### config.mk
export PLATFORM = asap7
export DESIGN_NAME = prbs31_ber_check
export DESIGN_NICKNAME = d
export VERILOG_FILES = /design/src/rtl/prbs31_ber_check.sv
export SDC_FILE = /design/constraint.sdc
export NUM_CORES = 1
export LEC_CHECK = 0
export ABC_AREA = 1
export BUFFER_PORTS_ARGS = -buffer_cell BUFx3_ASAP7_75t_R
export CAP_MARGIN = 5
export CORE_MARGIN = 1
export CORE_UTILIZATION = 55
export CORNER = WC
export CTS_CLUSTER_SIZE = 30
export DETAILED_ROUTE_END_ITERATION = 12
export HOLD_SLACK_MARGIN = 5.0
export PLACE_DENSITY = 0.77
export SETUP_SLACK_MARGIN = 15.0
export SLEW_MARGIN = 20
export SYNTH_ARGS = -nofsm -noshare
export SYNTH_HDL_FRONTEND = slang
export SYNTH_SLANG_ARGS = --single-unit
### constraint.sdc
# times in ps, capacitances in fF
create_clock -name clk -period 3380 [get_ports clk]
set_input_delay 169 -clock clk [delete_from_list [all_inputs] [get_ports clk]]
set_output_delay 169 -clock clk [all_outputs]
set_load 1 [all_outputs]
### src/rtl/prbs31_ber_check.sv
// rtl/prbs31_ber_check.sv - PRBS31 (x^31+x^28+1) bit-error-rate checker behind the 64-bit word aligner
module prbs31_ber_check #(
    parameter logic [63:0] SYNC_WORD  = 64'hF731_8CEF_137F_FEC8,
    parameter int          CNT_W      = 48,
    parameter int          LOSS_ERR   = 8,
    parameter int          LOSS_WORDS = 4
) (
    input  logic             clk,
    input  logic             rst,
    input  logic             phy_init,
    input  logic             clr,
    input  logic             aligned,
    input  logic             dipush,
    input  logic [63:0]      din,
    output logic             locked,
    output logic [CNT_W-1:0] bit_cnt,
    output logic [CNT_W-1:0] err_cnt,
    output logic [CNT_W-1:0] err_words,
    output logic             loss_evt
);

    typedef enum logic [1:0] {IDLE, HUNT, SEED, CHECK} state_t;

    state_t      state, state_nxt;
    logic [63:0] ref_word;
    logic [63:0] x1;
    logic        v1;
    logic [6:0]  pc1, pc2;
    logic        v2;
    logic [7:0]  bad_run;
    logic        bad2, loss;

    // t[] holds the stream in wire order (t[0] earliest); the new word extends it by 64 bits.
    function automatic logic [63:0] prbs_advance(input logic [63:0] cur);
        logic [127:0] t;
        logic [63:0]  res;
        t   = '0;
        res = '0;
        for (int i = 0; i < 64; i++) t[i] = cur[63-i];
        for (int j = 64; j < 128; j++) t[j] = t[j-31] ^ t[j-28];
        for (int j = 0; j < 64; j++) res[63-j] = t[64+j];
        return res;
    endfunction

    function automatic logic [6:0] popcount(input logic [63:0] x);
        logic [6:0] n;
        n = '0;
        for (int i = 0; i < 64; i++) n = n + 7'(x[i]);
        return n;
    endfunction

    function automatic logic [CNT_W-1:0] sat_add(input logic [CNT_W-1:0] a, input logic [CNT_W-1:0] b);
        logic [CNT_W:0] s;
        s = {1'b0, a} + {1'b0, b};
        return s[CNT_W] ? {CNT_W{1'b1}} : s[CNT_W-1:0];
    endfunction

    always_comb begin
        pc1       = popcount(x1);
        bad2      = v2 && (int'(pc2) > LOSS_ERR);
        state_nxt = state;
        loss      = 1'b0;
        case (state)
            IDLE:  if (aligned) state_nxt = HUNT;
            HUNT:  if (dipush && din == SYNC_WORD) state_nxt = SEED;
            SEED:  if (dipush) state_nxt = CHECK;
            CHECK: if (bad2 && int'(bad_run) == LOSS_WORDS - 1) begin
                       state_nxt = SEED;
                       loss      = 1'b1;
                   end
            default: state_nxt = IDLE;
        endcase
        // PHY_INIT outranks a dropped ALIGNED; neither counts as a lock-loss event.
        if (!aligned) begin
            state_nxt = IDLE;
            loss      = 1'b0;
        end
        if (phy_init) begin
            state_nxt = HUNT;
            loss      = 1'b0;
        end
    end

    always_ff @(posedge clk) begin
        if (rst) begin
            state     <= IDLE;
            ref_word  <= '0;
            x1        <= '0;
            v1        <= 1'b0;
            pc2       <= '0;
            v2        <= 1'b0;
            bad_run   <= '0;
            locked    <= 1'b0;
            loss_evt  <= 1'b0;
            bit_cnt   <= '0;
            err_cnt   <= '0;
            err_words <= '0;
        end else begin
            state    <= state_nxt;
            locked   <= (state_nxt == CHECK);
            loss_evt <= loss;

            x1 <= din ^ ref_word;
            v1 <= dipush && (state == CHECK);
            // Reference free-runs from its own state once seeded; received data never feeds it.
            if (dipush && (state == SEED || state == CHECK))
                ref_word <= prbs_advance((state == SEED) ? din : ref_word);

            pc2 <= pc1;
            v2  <= v1;

            if (state != CHECK || loss)
                bad_run <= '0;
            else if (v2)
                bad_run <= bad2 ? bad_run + 8'd1 : 8'd0;

            if (clr) begin
                bit_cnt   <= '0;
                err_cnt   <= '0;
                err_words <= '0;
            end else if (v1) begin
                bit_cnt <= sat_add(bit_cnt, CNT_W'(64));
                err_cnt <= sat_add(err_cnt, CNT_W'(pc1));
                if (pc1 != 7'd0) err_words <= sat_add(err_words, CNT_W'(1));
            end
        end
    end

endmodule
==> impl_metrics.json, run 1 <==
{
  "status": "finished clean",
  "ios": 216,
  "yosysSeqAreaShare": 0.330,
  "syn_to_final_growth_pct": 10.6,
  "min_to": "x1[62]",
  "power.total_uw": 387,
  "seq_power_share": 0.220,
  "timing.rr.end": "err_words[42]",
  "drive_above_1_share": 0.327,
  "p_sw_frac": 0.413,
  "dr.first_iter.drc_count": 388,
  "fin_tns_setup_ps": 0,
  "synth.distinct_cells": 40,
  "htreeDepth": 1,
  "die_h_um": 23.5,
  "hp-class": "in -> reg",
  "internal-power_uw": 223,
  "wl_per_cell_um": 2.28,
  "setup_violations": 0,
  "synth_nets": 2211,
  "synth.area.top_cells": "DFFHQNx1, OA21x2, XOR2x2",
  "finClkSkew_ps": 12.0,
  "port_buffers": 215,
  "num_vias": 17800,
  "drc": 0,
  "min_from": "din[62]",
  "yosysTopAreaCellShare": 0.330,
  "period_needed_ps": 1961,
  "cts_buffer_depth": 3,
  "crit_path_frequent_cell": "FAx1",
  "routed_wl_um": 5540,
  "avgSynthCellArea_um2": 0.122,
  "irDropWorstVdd_v": 0.00210,
  "first_global_vias": 16400,
  "fmax_mhz": 510,
  "cellPowerDensity_nw_per_um2": 1370,
  "grt_max_degree": 93,
  "antenna_left": 0,
  "rows": 79,
  "tritoncts": "done",
  "cpMaxStageDelayCell": "FAx1",
  "path_max_fanout": 18,
  "rsz0062_at_grt": "false",
  "maxSlewHeadroom": 0.259,
  "syn_area_um2": 255,
  "hold_depth": 3,
  "cts_sinks": 288,
  "r2r_cells": 28,
  "cpPeakStageDelay_ps": 187,
  "hold_buffers": 0,
  "gp_congestion": 0.593,
  "crit_type": "reg -> reg",
  "cts_setup_buffers": 0,
  "clock-root-buffer": "BUFx8",
  "final_cell_mix": "INVx1, DFFHQNx1, BUFx3",
  "ys_seq_elements": 288,
  "hold_violations": 0,
  "ys_async_sr_fraction": 0,
  "regToRegStartpoint": "x1[1]",
  "crit_required_ps": 3486,
  "slew_violations": 0,
  "antenna_cells": 0,
  "cp-start-kind": "flop",
  "fillers": 2380,
  "core_um2": 458,
  "ff2ff_setup_slack_ps": 1419,
  "p_clk_frac": 0.180,
  "period_share": 0.580,
  "die_width_um": 23.5,
  "p_sw_uw": 160,
  "final_common_cell": "INVx1",
  "place_hpwl_um": 4360,
  "pwr-share-comb": 0.601,
  "track_usage": 0.118,
  "ys_warn_count": 1,
  "synth_cells": 2088,
  "cts_buffers": 18,
  "p_leak_nw": 3990,
  "grt_pass1_wl_um": 8560,
  "endpoint_kind": "flop",
  "nNetsFinal": 2378,
  "cts.clk_slew.worst_paths_ps": 25,
  "vias_per_cell": 7.36,
  "yosys.area.top_type": "DFFHQNx1",
  "initial_core_util": 0.556,
  "grt_overflow": 0,
  "dieArea_um2": 553,
  "worstPathArrival_ps": 2067,
  "drt_pass1_iterations": 4,
  "drv_cap": 0,
  "synthFlopType": "DFFHQNx1",
  "clkLatencyLatePin_ps": 127,
  "tightest_slew_ps": 237,
  "cts_resized": 0
}
power groups by stage:
stage	logic, mW	registers [mW]	clock network [mW]
2_1_floorplan	0.215	0.0874	0
3_3_place_gp	0.229	0.0876	0
3_5_place_dp	0.233	0.0876	0
4_1_cts	0.233	0.0850	0.0700
5_1_grt	0.246	0.0850	0.0722
6_report	0.232	0.0849	0.0695
worst max path at each step:
stage	from	cells after the start	slack, ps	to
detailed placement	x1[1]	28	1427	err_words[46]
CTS	x1[1]	28	1413	err_words[42]
floorplan	x1[1]	30	1802	err_words[38]
global placement	x1[1]	28	1479	err_words[46]
finish	x1[1]	28	1419	err_words[42]
global route	x1[1]	28	1307	err_words[42]
synth_stat cells, drive strengths merged (35+ instances only):
| cell | count |
|---|---|
| DFFHQN | 288 |
| FA | 53 |
| NOR2 | 168 |
| NAND2 | 147 |
| BUF | 84 |
| AND3 | 107 |
| OAI21 | 35 |
| AO21 | 110 |
| INV | 387 |
| OA21 | 209 |
| AND4 | 39 |
| AND2 | 64 |
| XOR2 | 121 |
| AOI21 | 120 |
cell families (layout without fill, tap and decap cells):
logic type               after synthesis  in the layout  synth area share
AND/OR/NAND/NOR                      622            622             0.229
AO/OA/AOI/OAI                        498            498             0.206
buffers and inverters                471            649            0.0950
flip-flops                           288            288             0.330
XOR/XNOR                             153            153            0.0963
adder cells (fa/ha/maj)               56             56            0.0440
per-layer routing:
metal | wire length (µm) | up-vias | global-route usage
M1 | - | 6927 | -
M2 | 2010 | 9709 | 0.271
M3 | 2850 | 1071 | 0.255
M4 | 548 | 134 | 0.0222
M5 | 125 | 0 | 0.0195
M6 | 0 | 0 | 0
M7 | 0 | - | 0
stage by stage:
| step | setup WS [ps] | hold slack, ps | area (µm²) | std cells | util |
|---|---|---|---|---|---|
| 6_report | 1419 | 74.8 | 282 | 2424 | 0.615 |
| 3_3_place_gp | 1479 | 78.7 | 272 | 2389 | 0.594 |
| 4_1_cts | 1413 | 70.9 | 281 | 2420 | 0.613 |
| 3_5_place_dp | 1427 | 79.5 | 272 | 2389 | 0.594 |
| 2_1_floorplan | 1802 | 76.3 | 255 | 2088 | - |
| 5_1_grt | 1307 | 70.0 | 282 | 2424 | 0.615 |
cell type report:
| cell class | count | area (µm²) | area share |
|---|---|---|---|
| clock buffer | 28 | 8.12 | 0.0288 |
| clock inverter | 3 | 0.292 | 0.00103 |
| timing repair buffer | 231 | 20.7 | 0.0736 |
| multi-input combinational | 1329 | 147 | 0.520 |
| inverter | 387 | 17.4 | 0.0617 |
| sequential | 288 | 84.0 | 0.298 |
| tap | 158 | 4.61 | 0.0163 |
registers in the layout (all words and copies together), names as in the netlist:
signal	flops
x1	64
v1	1
state	2
err_words	48
pc2	7
err_cnt	48
loss_evt	1
ref_word	64
locked	1
bit_cnt	43
v2	1
bad_run	8
critical path, delay by kind of cell (launching register included):
family | cells | cell delay [ps]
fa+ha+maj | 9 | 939
simple gates | 5 | 261
buf+inv | 11 | 511
flops | 1 | 75
compound gates | 3 | 142
Note: power is estimated with default switching activity, not from simulation.
==> run 2, diff against run 1 <==
--- a/config.mk
+++ b/config.mk
@@ -9,12 +9,12 @@
 export BUFFER_PORTS_ARGS = -buffer_cell BUFx3_ASAP7_75t_R
 export CAP_MARGIN = 5
 export CORE_MARGIN = 1
-export CORE_UTILIZATION = 55
+export CORE_UTILIZATION = 54
 export CORNER = WC
 export CTS_CLUSTER_SIZE = 30
 export DETAILED_ROUTE_END_ITERATION = 12
 export HOLD_SLACK_MARGIN = 5.0
-export PLACE_DENSITY = 0.77
+export PLACE_DENSITY = 0.79
 export SETUP_SLACK_MARGIN = 15.0
 export SLEW_MARGIN = 20
 export SYNTH_ARGS = -nofsm -noshare
==> constraint.sdc (replaced) <==
# times in ps, capacitances in fF
create_clock -name clk -period 1585 [get_ports clk]
set_input_delay 79.25 -clock clk [delete_from_list [all_inputs] [get_ports clk]]
set_output_delay 79.25 -clock clk [all_outputs]
set_load 1 [all_outputs]
==> run 2 against run 1 <==
Effect of this change: clock power grew 96%; wire length grew 2.8%; non-clock buffer count grew 162; final cell count grew 6.9%; sequential cell count is the same; first-iteration DRC count grew 19%; sequential share of layout area shrank 1.5 points; total power grew 130%; clock skew grew 2.6 ps; critical path type unchanged; largest cell class unchanged.
==> impl_metrics.json, run 2 (synthesis gave the netlist of run 1 again) <==
{
  "htreeDepth": 1,
  "cpMaxStageDelayCell": "FAx1",
  "fmax_mhz": 636,
  "cts_buffers": 18,
  "clkLatencyLatePin_ps": 127,
  "p_leak_nw": 4350,
  "gp_congestion": 0.592,
  "top_regs": "ref_word: 64 flops, x1: 64 flops",
  "p_clk_frac": 0.150,
  "design_area_um2": 297,
  "num_vias": 18700,
  "dieArea_um2": 563,
  "final_cells": 2591,
  "cpPeakStageDelay_ps": 105,
  "period_share": 0.991,
  "rsz0062_at_grt": "true",
  "core_um2": 468,
  "finish.utilization": 0.635,
  "dr.first_iter.drc_count": 460,
  "antenna_cells": 0,
  "wl_m3_um": 2920,
  "clock-root-buffer": "BUFx8",
  "hp-class": "in -> reg",
  "cts.clk_slew.worst_paths_ps": 23,
  "worstPathArrival_ps": 1677,
  "first_global_vias": 17500,
  "dpl_cell_area_um2": 276,
  "slew_violations": 0,
  "routed_wl_um": 5690,
  "crit_path_frequent_cell": "FAx1",
  "p_sw_uw": 370,
  "dp.cells": 2434,
  "grt_pass1_wl_um": 8770,
  "irDropWorstVdd_v": 0.00554,
  "m2Wirelength_um": 2000,
  "p_sw_frac": 0.408,
  "hold_violations": 0,
  "pwr-share-comb": 0.652,
  "r2r_cells": 29,
  "ios": 216,
  "grt_overflow": 0,
  "crit_required_ps": 1691,
  "place_hpwl_um": 4350,
  "drive_above_1_share": 0.384,
  "seq_power_share": 0.199,
  "drc": 0,
  "path_max_fanout": 4,
  "tightest_slew_ps": 242,
  "drv_cap": 0,
  "nNetsFinal": 2542,
  "die_h_um": 23.7,
  "maxSlewHeadroom": 0.244,
  "internal-power_uw": 534,
  "rows": 80,
  "period_needed_ps": 1571,
  "cts_buffer_depth": 3,
  "wl_per_cell_um": 2.20,
  "cp-start-kind": "flop",
  "final_common_cell": "INVx1",
  "grt_max_degree": 83,
  "power.total_uw": 908,
  "initial_core_util": 0.545,
  "crit_type": "reg -> reg",
  "setup_violations": 0,
  "antenna_left": 0,
  "tritoncts": "done",
  "hold_depth": 4,
  "die_width_um": 23.7,
  "m4_length_um": 618,
  "endpoint_kind": "flop",
  "cts_sinks": 288,
  "port_buffers": 215,
  "final_cell_mix": "INVx1, DFFHQNx1, BUFx3",
  "cellPowerDensity_nw_per_um2": 3060,
  "finClkSkew_ps": 14.6,
  "vias_per_cell": 7.24,
  "hold_slack_ps": 8.33,
  "status": "finished clean",
  "drt_pass1_iterations": 4,
  "track_usage": 0.118,
  "syn_to_final_growth_pct": 16.5
}
-- run 2: cell count changes in the layout (fill, tap and decap cells not counted), sizes merged --
cell and delta:
BUF +164, INV +1
-- run 2: area by class of cell --
type                    count  area [µm²]
well taps                 160        4.67
clock buffers              30        7.44
fillers                  2370         171
repair buffers            393        34.8
flip-flops and latches    288        84.0
multi-input cells        1329         148
repair inverters            2       0.190
clock inverters             2       0.146
inverters                 387        17.7
-- run 2: per-stage QoR --
stage	setup WS, ps	setup TNS, ps
CTS	-13.9	-160
global placement	-11.1	-49.0
global route	-59.9	-3730
detailed placement	-38.0	-1083
floorplan	18.8	0
finish	13.7	0
-- run 2: timing repair --
| action | in CTS | in global routing |
|---|---|---|
| setup buffers | 25 | 25 |
| endpoints found under the hold margin | 67 | 0 |
| hold buffers | 66 | 0 |
| resized for setup | 59 | 36 |
| gates cloned | 1 | 4 |
| setup endpoints to repair | 89 | 96 |
| pin swaps | 73 | 68 |
-- run 2: critical path, delay by kind of cell, from the launching register on --
kind | cells | cell delay [ps]
adders and majority gates | 11 | 867
xor gates and xnor gates | 1 | 48
DFF | 1 | 74
and+or+nand+nor | 3 | 101
AOI/OAI and AO/OA | 4 | 121
buffers and inverters | 10 | 337
-- run 2: path summary, 6_finish.rpt --
check | start | endpoint | slack, ps
setup / recovery | x1[3] | err_cnt[21] | 14
hold / removal | din[61] | x1[61] | 8
setup reg to reg | x1[3] | err_cnt[21] | 14
hold reg to reg | bit_cnt[47] | bit_cnt[47] | 81
-- run 2: per-layer routing --
metal	vias to the layer above	part of all wire	global-route usage
M1	7255	-	-
M2	10200	0.35	0.270
M3	1124	0.51	0.257
M4	142	0.11	0.0233
M5	0	0.027	0.0212
M6	0	0	0
M7	-	0	0
-- run 2: power groups by stage --
| stage | clock network, mW | logic (mW) | registers [mW] |
|---|---|---|---|
| after floorplan | 0 | 0.459 | 0.186 |
| after global placement | 0 | 0.545 | 0.186 |
| after detailed placement | 0 | 0.553 | 0.186 |
| after CTS | 0.137 | 0.579 | 0.180 |
| after global routing | 0.142 | 0.622 | 0.180 |
| final | 0.136 | 0.592 | 0.180 |
